[config.mk]
export PLATFORM = asap7
export DESIGN_NAME = psum_packer
export DESIGN_NICKNAME = d
export VERILOG_FILES = /design/src/rtl/psum_packer.sv
export SDC_FILE = /design/constraint.sdc
export NUM_CORES = 1
export LEC_CHECK = 0
export ABC_CLOCK_PERIOD_IN_PS = 424
export BUFFER_PORTS_ARGS = -buffer_cell BUFx4_ASAP7_75t_R
export CORE_MARGIN = 1
export CORE_UTILIZATION = 60
export CORNER = TC
export CTS_CLUSTER_DIAMETER = 10
export DETAILED_ROUTE_END_ITERATION = 8
export GPL_TIMING_DRIVEN = 1
export PLACE_DENSITY = 0.93
export SLEW_MARGIN = 5
export SYNTH_ARGS = -nofsm -noshare
export SYNTH_HDL_FRONTEND = slang
export SYNTH_SLANG_ARGS = --single-unit
export TNS_END_PERCENT = 1
[constraint.sdc]
# times in ps, capacitances in fF
create_clock -name clk -period 424 [get_ports clk]
set_input_delay 84.8 -clock clk [delete_from_list [all_inputs] [get_ports clk]]
set_output_delay 84.8 -clock clk [all_outputs]
set_load 1 [all_outputs]
[src/rtl/psum_packer.sv]
// Packs a stream of unsigned partial sums into a Size-lane vector for the downstream
// accumulator. Short groups (closed by in_last) are zero-padded.
module psum_packer #(
    parameter int Size      = 9,
    parameter int DataWidth = 8,
    parameter int PsumWidth = DataWidth * 2
) (
    input  logic                         clk,
    input  logic                         rst_n,
    input  logic                         in_valid,
    output logic                         in_ready,
    input  logic [PsumWidth-1:0]         in_psum,
    input  logic                         in_last,
    output logic                         out_valid,
    input  logic                         out_ready,
    output logic [Size*PsumWidth-1:0]    psum,
    output logic [$clog2(Size+1)-1:0]    out_count
);

    localparam int IdxW = (Size > 1) ? $clog2(Size) : 1;
    localparam int CntW = $clog2(Size + 1);

    typedef enum logic {
        FILL = 1'b0,
        HOLD = 1'b1
    } state_e;

    state_e                state_q, state_d;
    logic [IdxW-1:0]       idx_q, idx_d;
    logic [CntW-1:0]       cnt_q, cnt_d;
    logic [PsumWidth-1:0]  lanes_q [Size];
    logic [PsumWidth-1:0]  lanes_d [Size];
    logic                  accept;

    assign out_valid = (state_q == HOLD);
    assign in_ready  = !out_valid || out_ready;
    assign accept    = in_valid && in_ready;
    assign out_count = cnt_q;

    for (genvar g = 0; g < Size; g++) begin : g_pack
        assign psum[(g+1)*PsumWidth-1 -: PsumWidth] = lanes_q[g];
    end

    always_comb begin
        state_d = state_q;
        idx_d   = idx_q;
        cnt_d   = cnt_q;
        lanes_d = lanes_q;
        case (state_q)
            FILL: begin
                if (accept) begin
                    for (int i = 0; i < Size; i++) begin
                        if (idx_q == IdxW'(i)) lanes_d[i] = in_psum;
                    end
                    if (in_last || idx_q == IdxW'(Size - 1)) begin
                        state_d = HOLD;
                        idx_d   = '0;
                        cnt_d   = CntW'(idx_q) + CntW'(1);
                    end else begin
                        idx_d = idx_q + IdxW'(1);
                    end
                end
            end
            HOLD: begin
                if (out_ready) begin
                    // Vector leaves this cycle; an element arriving now opens the next group.
                    for (int i = 0; i < Size; i++) lanes_d[i] = '0;
                    idx_d   = '0;
                    state_d = FILL;
                    if (accept) begin
                        lanes_d[0] = in_psum;
                        if (in_last || Size == 1) begin
                            state_d = HOLD;
                            cnt_d   = CntW'(1);
                        end else begin
                            idx_d = IdxW'(1);
                        end
                    end
                end
            end
            default: state_d = FILL;
        endcase
    end

    always_ff @(posedge clk) begin
        if (!rst_n) begin
            state_q <= FILL;
            idx_q   <= '0;
            cnt_q   <= '0;
            for (int i = 0; i < Size; i++) lanes_q[i] <= '0;
        end else begin
            state_q <= state_d;
            idx_q   <= idx_d;
            cnt_q   <= cnt_d;
            lanes_q <= lanes_d;
        end
    end

endmodule

# [Word level (Yosys, flattened, before mapping)]
# Index checks and enable logic that the tools add are counted.
[totals] regBits=153 input_bits=21 output_inout_bits=150 elab_cells=83
[op_classes] n_addsub=1 eq_ne=22 mux=31 bitwise_logic=1 reduce_logical=16
[ops] operator="2-to-1 mux 144 bit" count=2
[ops] operator="case mux 144 bit (2 select lines)" count=1
[ops] operator="2-to-1 mux 16 bit" count=10
[ops] operator="2-to-1 mux 4 bit" count=8
[ops] operator="AND reduction 3 bit" count=9
[ops] operator="!= test 2 bit (second input constant)" count=13
[ops] operator="== test 4 x 3 -> 1 bit (second input constant)" count=4
[ops] operator="case mux 4 bit (2 select lines)" count=2
[ops] operator="== test 4 x 2 -> 1 bit (second input constant)" count=2
[ops] operator="2-to-1 mux 1 bit" count=7
[ops] operator="AND reduction 5 bit" count=1
[ops] operator="adder 4 x 1 -> 4 bit (second input constant)" count=1
[ops] operator="== test 4 x 1 -> 1 bit (second input constant)" count=1
[ops] operator="== test 4 bit (second input constant)" count=1
[ops] operator="zero test 4 bit" count=1
[ops] operator="logical OR 1 bit" count=2
[ops] operator="!= test 2 x 1 -> 1 bit (second input constant)" count=1
[ops] operator="case mux 1 bit (2 select lines)" count=1
[ops] operator="AND reduction 2 bit" count=1
[ops] operator="logical AND 1 bit" count=1
[ops] operator="zero test 1 bit" count=1
[ops] operator="inverter 1 bit" count=1

# [Logic depth before layout (Yosys ltp)]
# Gate-level depths: netlist (run 1).
[depth] word_depth=6 ltp_mapped=8 ltp_nobuf=4

# [Worst setup path before layout (run 1)]
# Ideal clock, no wire load.
[synth_path] path_type="input to register" start="in in_valid" end="reg lanes_q, in the netlist psum[21]" setup_ps=17.5 arrival_ps=254.9 t_required_ps=406.5 path_slack_ps=151.6 cell_stages=7 n_path_buf=3 path_cell_list="BUFx6f AND2x4 AO32x1 BUFx6f NAND2x2 BUFx2 AO21x2"
[synth_via] elab_chain_cells=3
[synth_rtl] element="start: declaration" line="10" rtl="input logic in_valid,"
[synth_rtl] element="logical AND 1 bit" line="37" rtl="assign accept = in_valid && in_ready;"
[synth_rtl] element="!= test 2 bit (no line)"
[synth_rtl] element="AND reduction 3 bit (no line)"
[synth_rtl] element="end signal: assignment" line="95" rtl="lanes_q <= lanes_d;"
[synth_rtl] element="end: declaration" line="31" rtl="logic [PsumWidth-1:0] lanes_q [Size];"
# No other way between the ends.
# A chain may end at the register's enable or synchronous reset.

# [Worst setup path after layout (run 1)]
[layout_path] start="reg state_q, in the netlist out_valid" end="reg lanes_q, in the netlist psum[22]"
[layout_via] elab_chain_cells=5 word_cells_on_any_way=9 classes_between="3 x eq/ne; 1 x mux; 1 x bitwise; 4 x reduce/logical"
[layout_rtl] element="start: declaration" line="28" rtl="state_e state_q, state_d;"
[layout_rtl] element="start signal: assignment" line="92" rtl="state_q <= state_d;"
[layout_rtl] element="zero test 1 bit" line="36" rtl="assign in_ready = !out_valid || out_ready;"
[layout_rtl] element="logical OR 1 bit" line="36"
[layout_rtl] element="logical AND 1 bit" line="37"
[layout_rtl] element="!= test 2 bit (no line)"
[layout_rtl] element="AND reduction 3 bit (no line)"
# Parallel ways exist; a longest one is shown, timed or not.

==> impl_metrics.toml, run 1 <==
[status]
status = "complete, no violations"

[cts]
h-tree-depth = 4
postCtsSetupRepairBufs = 0
clockRootBuffer = "BUFx4"
hold_buffers = 0
numCtsBuffers = 17
ctsResizeCount = 0
cts_sinks = 153
cts_buffer_depth = 2
cts.clk_slew.worst_paths_ps = 16
clk_latency_ps = 84
cts_tree = "built"

[synth]
ys_types = 33
synth.avg_cell_area_um2 = 0.123
synth-compound-area-share = 0.237
synthCells = 828
synth_fp_nets = 849
synth_comb_area_leader = "compound AO/OA/AOI/OAI gates"
synth_seq_cells = 153
ys_seq_area_frac = 0.439
synth_area_um2 = 102
yosys.area_share.simple = 0.194
synth_xor_area_frac = 0.00316
ys.warnings.count = 1
synth_fa_ha_area_frac = 0

[power]
worst_ir_drop_vdd_mv = 3.25
p_leak_nw = 139
p_seq_frac = 0.471
powerDensity_mw_per_mm2 = 7990
pwr-share-clk = 0.396
p_switching_w = 0.000240
comb_power_share = 0.134
netSwitchingFraction = 0.248
p_int_w = 0.000729
power_w = 0.000969

[setup_path]
critPathLaunchType = "flop"
arrival_ps = 420
rr_endpoint = "psum[22]"
crit_type = "flop to flop"
cp-end-kind = "flop"
required_ps = 495
reg2reg_from = "out_valid"
rr_worst_depth = 7
r2r_slack_ps = 75
cp_max_fo = 29

[placement]
dp.final_hpwl_um = 1580
placed_area_um2 = 116
portBuffers = 170
placedCellCount = 1032
place_congestion = 0.545

[final_layout]
layout_commonest_cell = "BUFx4"
final_nets = 978
multi_input_comb_area_um2 = 44.0
area_growth_pct = 19.4
antenna_cells = 0
fin_util = 0.737
final_cell_mix = "BUFx4, INVx1, DFFHQNx1"
regArea_um2 = 44.6
drive_gt1_frac = 0.420
n_fill_cell = 779
fin_area_um2 = 121
finalNonFillerCells = 1063

[global_routing]
grt_pass1_wl_um = 3540
grt_pass1_vias = 6713
gr-total-overflow = 0
grtUsageTotal = 0.123
grt_start_max_net_pins = 66

[drt]
first_iter_violations = 311
ant_nets = 0
wirelength_um = 2340
dr_wl_m3_um = 1130
routed-via-count = 7865
avgRoutedWirePerCell_um = 2.20
dr_wl_m4_um = 290
drt-m2-wl_um = 819
drt_pass1_iterations = 4
drc = 0
vias_per_cell = 7.40

[job]
cap_viol_max_count = 0

[sta]
timing.final.crit_share = 0.823
rsz0062_at_grt = "no"
clock.fmax_mhz = 2860
fin_tns_setup_ps = 0
setup_viol = 0
hold_violations = 0
slew_viol_final = 0
post-route-min-period_ps = 349
clock_skew_ps = 5.53
worst_pin_slew_ps = 199
relSlewSlack = 0.379

[hold_path]
min_to = "psum[2]"
hold_depth = 3
holdCritPathClass = "primary input to flop"
hp-start = "in_psum[2]"

[die]
die_y_um = 15.0
start_util = 0.618
die-width_um = 15.0
placementRows = 47
dieArea_um2 = 225
io_pins = 171
core_um2 = 164
how the worst max path moves through the flow:
stage	startpoint	endpoint	cells past startpoint
3_3_place_gp	in_valid	psum[107]	5
2_1_floorplan	in_valid	psum[21]	7
5_1_grt	out_valid	psum[22]	7
4_1_cts	out_valid	out_valid	4
6_report	out_valid	psum[22]	7
3_5_place_dp	out_valid	psum[22]	7
flip-flops by register name, indices dropped and copies added (netlist names):
register and cells:
idx_q 4, out_count 4, out_valid 1, psum 144
area by class of cell:
type / count / share of cell area
Sequential cell: 153 / 0.368
Multi-Input combinational cell: 452 / 0.363
Timing Repair Buffer: 177 / 0.149
Inverter: 156 / 0.0564
Clock buffer: 26 / 0.0384
Tap cell: 94 / 0.0226
Clock inverter: 5 / 0.00301
logic make-up after synthesis:
group	Yosys count
AO/OA/AOI/OAI	237
XOR/XNOR	2
buffers and inverters	223
AND/OR/NAND/NOR	213
flip-flops	153
worst max-delay path, stage by stage (launching register included):
cell      delay [ps]
DFFHQNx1          55
BUFx3             34
INVx1             13
BUFx3             34
AO32x2            77
BUFx6f            48
AND3x1            33
AO21x2            19
routing by layer:
metal | vias up | part of all wire | global-route usage
M7 | - | 0 | 0
M3 | 657 | 0.48 | 0.240
M6 | 0 | 0 | 0
M5 | 0 | 0.041 | 0.0353
M4 | 113 | 0.12 | 0.0374
M2 | 4119 | 0.35 | 0.292
M1 | 2976 | - | -
metrics by stage:
stage,setup slack [ps],hold WS [ps]
after floorplan,152,56.4
after global placement,96.9,60.6
after detailed placement,90.4,59.3
after CTS,84.2,41.0
after global routing,69.2,37.2
final,74.9,40.9
synth_stat cells:
master | instances | area [um^2]
BUFx12f | 3 | 0.787
AOI21x1 | 3 | 0.350
AO31x2 | 1 | 0.233
NOR2x2 | 2 | 0.292
NOR2x1 | 1 | 0.0875
OA211x2 | 65 | 7.58
BUFx6f | 4 | 0.583
AOI22x1 | 2 | 0.292
NAND2x2 | 7 | 1.02
AOI211x1 | 1 | 0.175
OA21x2 | 4 | 0.408
AO21x2 | 20 | 2.04
XNOR2x2 | 2 | 0.321
OR3x1 | 2 | 0.175
AO21x1 | 129 | 11.3
INVx1 | 155 | 6.78
AO33x2 | 1 | 0.146
DFFHQNx1 | 153 | 44.6
BUFx3 | 21 | 1.84
AO32x1 | 5 | 0.583
INVx2 | 1 | 0.0583
AND2x4 | 4 | 0.583
NAND2x1 | 6 | 0.525
BUFx2 | 38 | 2.77
AND2x2 | 85 | 7.44
AND5x1 | 1 | 0.117
OA22x2 | 1 | 0.146
BUFx4f | 1 | 0.117
AND3x1 | 84 | 7.35
OR2x2 | 3 | 0.262
OA31x2 | 2 | 0.437
AND4x1 | 18 | 1.84
OAI21x1 | 3 | 0.350
power groups by stage:
stage	Combinational, W	Sequential (W)	Clock [W]
2_1_floorplan	0.000100	0.000469	0
3_3_place_gp	0.000128	0.000470	0
3_5_place_dp	0.000129	0.000470	0
4_1_cts	0.000129	0.000457	0.000382
5_1_grt	0.000135	0.000456	0.000395
6_report	0.000129	0.000456	0.000384
Note: power is estimated with default switching activity, not from simulation.
==> inputs of run 2 (changes only) <==
- ABC_CLOCK_PERIOD_IN_PS: 424 -> 360
- CORE_UTILIZATION: 60 -> 55
- PLACE_DENSITY: 0.93 -> 0.87
- clock period: 424 -> 360 ps (I/O delays scaled with it)
==> run 2 against run 1 <==
  * Setup slack worse by 52 ps
  * Hold slack lost 12 ps
  * Routed wire length is 2.8% higher
==> impl_metrics.toml, run 2 (same netlist as run 1, synthesis figures left out) <==
[drt]
first_iter_violations = 335
ant_nets = 0
wirelength_um = 2410
drc = 0
avgRoutedWirePerCell_um = 2.24
drt_pass1_iterations = 4
vias_per_cell = 7.23
routed-via-count = 7777

[hold_path]
holdCritPathClass = "primary input to flop"

[final_layout]
layout_commonest_cell = "BUFx4"
antenna_cells = 0
drive_gt1_frac = 0.424
final_nets = 983
final_cell_mix = "BUFx4, INVx1, DFFHQNx1"
largest_register_ffs = 144
area_growth_pct = 21.2

[sta]
clock.fmax_mhz = 2970
post-route-min-period_ps = 337
clock_skew_ps = 5.52
hold_violations = 0
timing.final.crit_share = 0.936
setup_viol = 0
slew_viol_final = 0
worst_pin_slew_ps = 198
holdWs_ps = 29.1
rsz0062_at_grt = "no"
fin_tns_setup_ps = 0
relSlewSlack = 0.381

[cts]
h-tree-depth = 4
ctsResizeCount = 0
cts_tree = "built"
hold_buffers = 0
postCtsSetupRepairBufs = 0
clockRootBuffer = "BUFx4"
numCtsBuffers = 17
cts_sinks = 153
cts.clk_slew.worst_paths_ps = 17
cts_buffer_depth = 2
clk_latency_ps = 83

[die]
io_pins = 171
core_um2 = 183
placementRows = 50
die_y_um = 15.6
die-width_um = 15.6
dieArea_um2 = 243
start_util = 0.555

[setup_path]
r2r_slack_ps = 23
critPathLaunchType = "flop"
rr_endpoint = "psum[94]"
rr_worst_depth = 5
cp-end-kind = "flop"
required_ps = 429
arrival_ps = 406
crit_path_start = "out_valid"
reg2reg_from = "out_valid"
cp_max_fo = 32
endpoint = "psum[94]"
crit_type = "flop to flop"

[status]
status = "complete, no violations"

[placement]
dp.final_hpwl_um = 1600
place_congestion = 0.544
portBuffers = 170

[power]
worst_ir_drop_vdd_mv = 4.47
powerDensity_mw_per_mm2 = 9990
p_leak_nw = 142

[global_routing]
grt_pass1_wl_um = 3660
grtUsageTotal = 0.118
grt_start_max_net_pins = 67
gr-total-overflow = 0
grt_pass1_vias = 7066

[job]
cap_viol_max_count = 0
## run 2: cell types whose count changed in the layout (fill, tap and decap cells not counted), sizes merged
| cell | delta |
|---|---|
| BUF | +7 |
| INV | -1 |
## run 2: worst min-delay path by stage
stage | slack [ps] | from | to | cells after the start
after floorplan | 56 | out_count[0] | out_count[0] | 1
after global placement | 62 | out_count[0] | out_count[0] | 1
after detailed placement | 61 | out_count[0] | out_count[0] | 1
after CTS | 28 | in_psum[15] | psum[15] | 3
after global routing | 25 | in_psum[15] | psum[15] | 3
final | 29 | in_psum[9] | psum[9] | 3
## run 2: stage by stage
stage | util | setup slack [ps] | std cells | power (W) | cell area [um^2]
4_1_cts | 0.673 | 23.5 | 1075 | 0.00123 | 123
6_report | 0.673 | 23.0 | 1075 | 0.00123 | 123
5_1_grt | 0.673 | 15.6 | 1075 | 0.00125 | 123
3_3_place_gp | 0.639 | 35.4 | 1043 | 0.000706 | 117
3_5_place_dp | 0.639 | 29.6 | 1043 | 0.000707 | 117
2_1_floorplan | - | 100 | 828 | 0.000670 | 102
## run 2: power by group
group / switching (W) / leakage (nW) / internal [W]
Sequential: 0.00000637 / 33.7 / 0.000531
Combinational: 0.0000885 / 98.9 / 0.0000664
Clock: 0.000199 / 9.11 / 0.000337
Total: 0.000294 / 142 / 0.000935
## run 2: area by class of cell
| cell class | count | area [um^2] |
|---|---|---|
| Inverter | 156 | 6.84 |
| Fill cell | 956 | 59.9 |
| Tap cell | 100 | 2.92 |
| Clock buffer | 28 | 5.77 |
| Multi-Input combinational cell | 452 | 44.0 |
| Timing Repair Buffer | 182 | 18.5 |
| Sequential cell | 153 | 44.6 |
| Clock inverter | 4 | 0.379 |
## run 2: routing by layer
layer	vias up	track usage	wire length, um
M7	-	0	0
M2	4087	0.267	863
M4	120	0.0351	257
M1	2987	-	-
M3	583	0.236	1180
M5	0	0.0385	108
M6	0	0	0
## run 2: critical path, cell delays in order (launching register included)
cell	delay (ps)
DFFHQNx1	77
INVx1	32
BUFx3	37
AOI22x1	91
OA211x2	57
AO21x1	18
==> inputs of run 3 (changes only) <==
- CORE_UTILIZATION: 55 -> 40
- PLACE_DENSITY: 0.87 -> 0.69
==> run 3 against run 2 <==
  * Critical path depth down 2
  * Clock power down 14%
  * Die area up 32%
  * Largest cell class unchanged
  * Sequential share of layout area about the same
  * First-iteration DRC count down 17%
  * Setup slack worse by 6.9 ps
  * Critical path type is now flop to output pin
  * Maximum frequency down 2.0%
  * Register-to-register slack better by 39 ps
  * Clock-buffer cell count down 2
  * Sequential cell count unchanged
  * Clock skew up 0.11 ps
==> impl_metrics.toml, run 3 (same netlist as run 1, synthesis figures left out) <==
[setup_path]
cp_max_fo = 11
cp-end-kind = "output pin"
arrival_ps = 272
critPathLaunchType = "flop"
required_ps = 288
crit_path_start = "out_valid"
reg2reg_from = "out_valid"
crit_type = "flop to output pin"

[drt]
ant_nets = 0
wirelength_um = 2520
drt_pass1_iterations = 4
avgRoutedWirePerCell_um = 2.30
vias_per_cell = 7.05
first_iter_violations = 278
drc = 0
routed-via-count = 7725

[die]
io_pins = 171
die_y_um = 17.9
dieArea_um2 = 322
die-width_um = 17.9
core_um2 = 249
placementRows = 58
start_util = 0.409

[hold_path]
hp-start = "in_psum[3]"
holdCritPathClass = "primary input to flop"

[final_layout]
final_nets = 990
antenna_cells = 0
area_growth_pct = 21.3
final_cell_mix = "BUFx4, INVx1, DFFHQNx1"
layout_commonest_cell = "BUFx4"
drive_gt1_frac = 0.428
fin_util = 0.495
largest_register_ffs = 144

[cts]
cts_sinks = 153
cts.clk_slew.worst_paths_ps = 17
h-tree-depth = 4
clk_latency_ps = 84
clockRootBuffer = "BUFx4"
cts_buffer_depth = 2
postCtsSetupRepairBufs = 0
numCtsBuffers = 17
cts_tree = "built"

[placement]
dp.final_hpwl_um = 1700
portBuffers = 170
preCtsSetupSlack_ps = 54.5
place_congestion = 0.533

[sta]
fin_tns_setup_ps = 0
hold_violations = 0
worst_pin_slew_ps = 137
clock_skew_ps = 5.63
clock.fmax_mhz = 2910
timing.final.ws_setup_ps = 16.1
slew_viol_final = 0
setup_viol = 0
post-route-min-period_ps = 344
timing.final.crit_share = 0.955
relSlewSlack = 0.572
rsz0062_at_grt = "no"

[global_routing]
gr-total-overflow = 0
grt_pass1_vias = 6704
grt_pass1_wl_um = 3730
grt_start_max_net_pins = 62
grtUsageTotal = 0.0928

[power]
powerDensity_mw_per_mm2 = 9390
p_leak_nw = 141
worst_ir_drop_vdd_mv = 3.23

[status]
status = "complete, no violations"

[job]
cap_viol_max_count = 0
-- run 3: repair_timing --
item	4_1_cts	5_1_grt
setup endpoints to repair	0	1
hold buffers	0	0
resized for setup	0	1
-- run 3: power by group --
part / internal (W) / switching, W / total [W] / leakage [nW]
clock network: 0.000271 / 0.000191 / 0.000462 / 7.32
registers: 0.000531 / 0.00000578 / 0.000537 / 33.8
logic: 0.0000680 / 0.0000896 / 0.000158 / 100
-- run 3: through the flow --
step / cells / instance area [um^2] / hold slack [ps] / power (W)
2_1_floorplan: 828 / 102 / 56.4 / 0.000670
5_1_grt: 1096 / 123 / 23.7 / 0.00118
3_5_place_dp: 1066 / 118 / 59.5 / 0.000711
3_3_place_gp: 1066 / 118 / 60.6 / 0.000711
4_1_cts: 1096 / 123 / 26.7 / 0.00116
6_report: 1096 / 123 / 28.3 / 0.00116
-- run 3: cell type report --
class | count | area [um^2]
inverters | 156 | 6.84
flip-flops and latches | 153 | 44.6
well taps | 116 | 3.38
fillers | 1325 | 125
repair buffers | 189 | 19.2
multi-input cells | 452 | 44.0
clock buffers | 26 | 4.74
clock inverters | 4 | 0.350
-- run 3: final timing paths --
check,to,slack [ps],depth (start not counted)
setup / recovery,out_valid,16,3
hold / removal,psum[3],28,3
hold reg to reg,out_count[0],61,1
setup reg to reg,psum[131],62,6
-- run 3: routing by layer --
| layer | global-route usage | routed length [um] |
|---|---|---|
| M3 | 0.179 | 1200 |
| M6 | 0 | 0 |
| M7 | 0 | 0 |
| M5 | 0.0239 | 83 |
| M2 | 0.221 | 1020 |
| M4 | 0.0302 | 218 |
-- run 3: worst max-delay path: stages (launching register included) --
cell and delay [ps]:
DFFHQNx2 82, INVx1 34, BUFx3 38, BUFx4 31
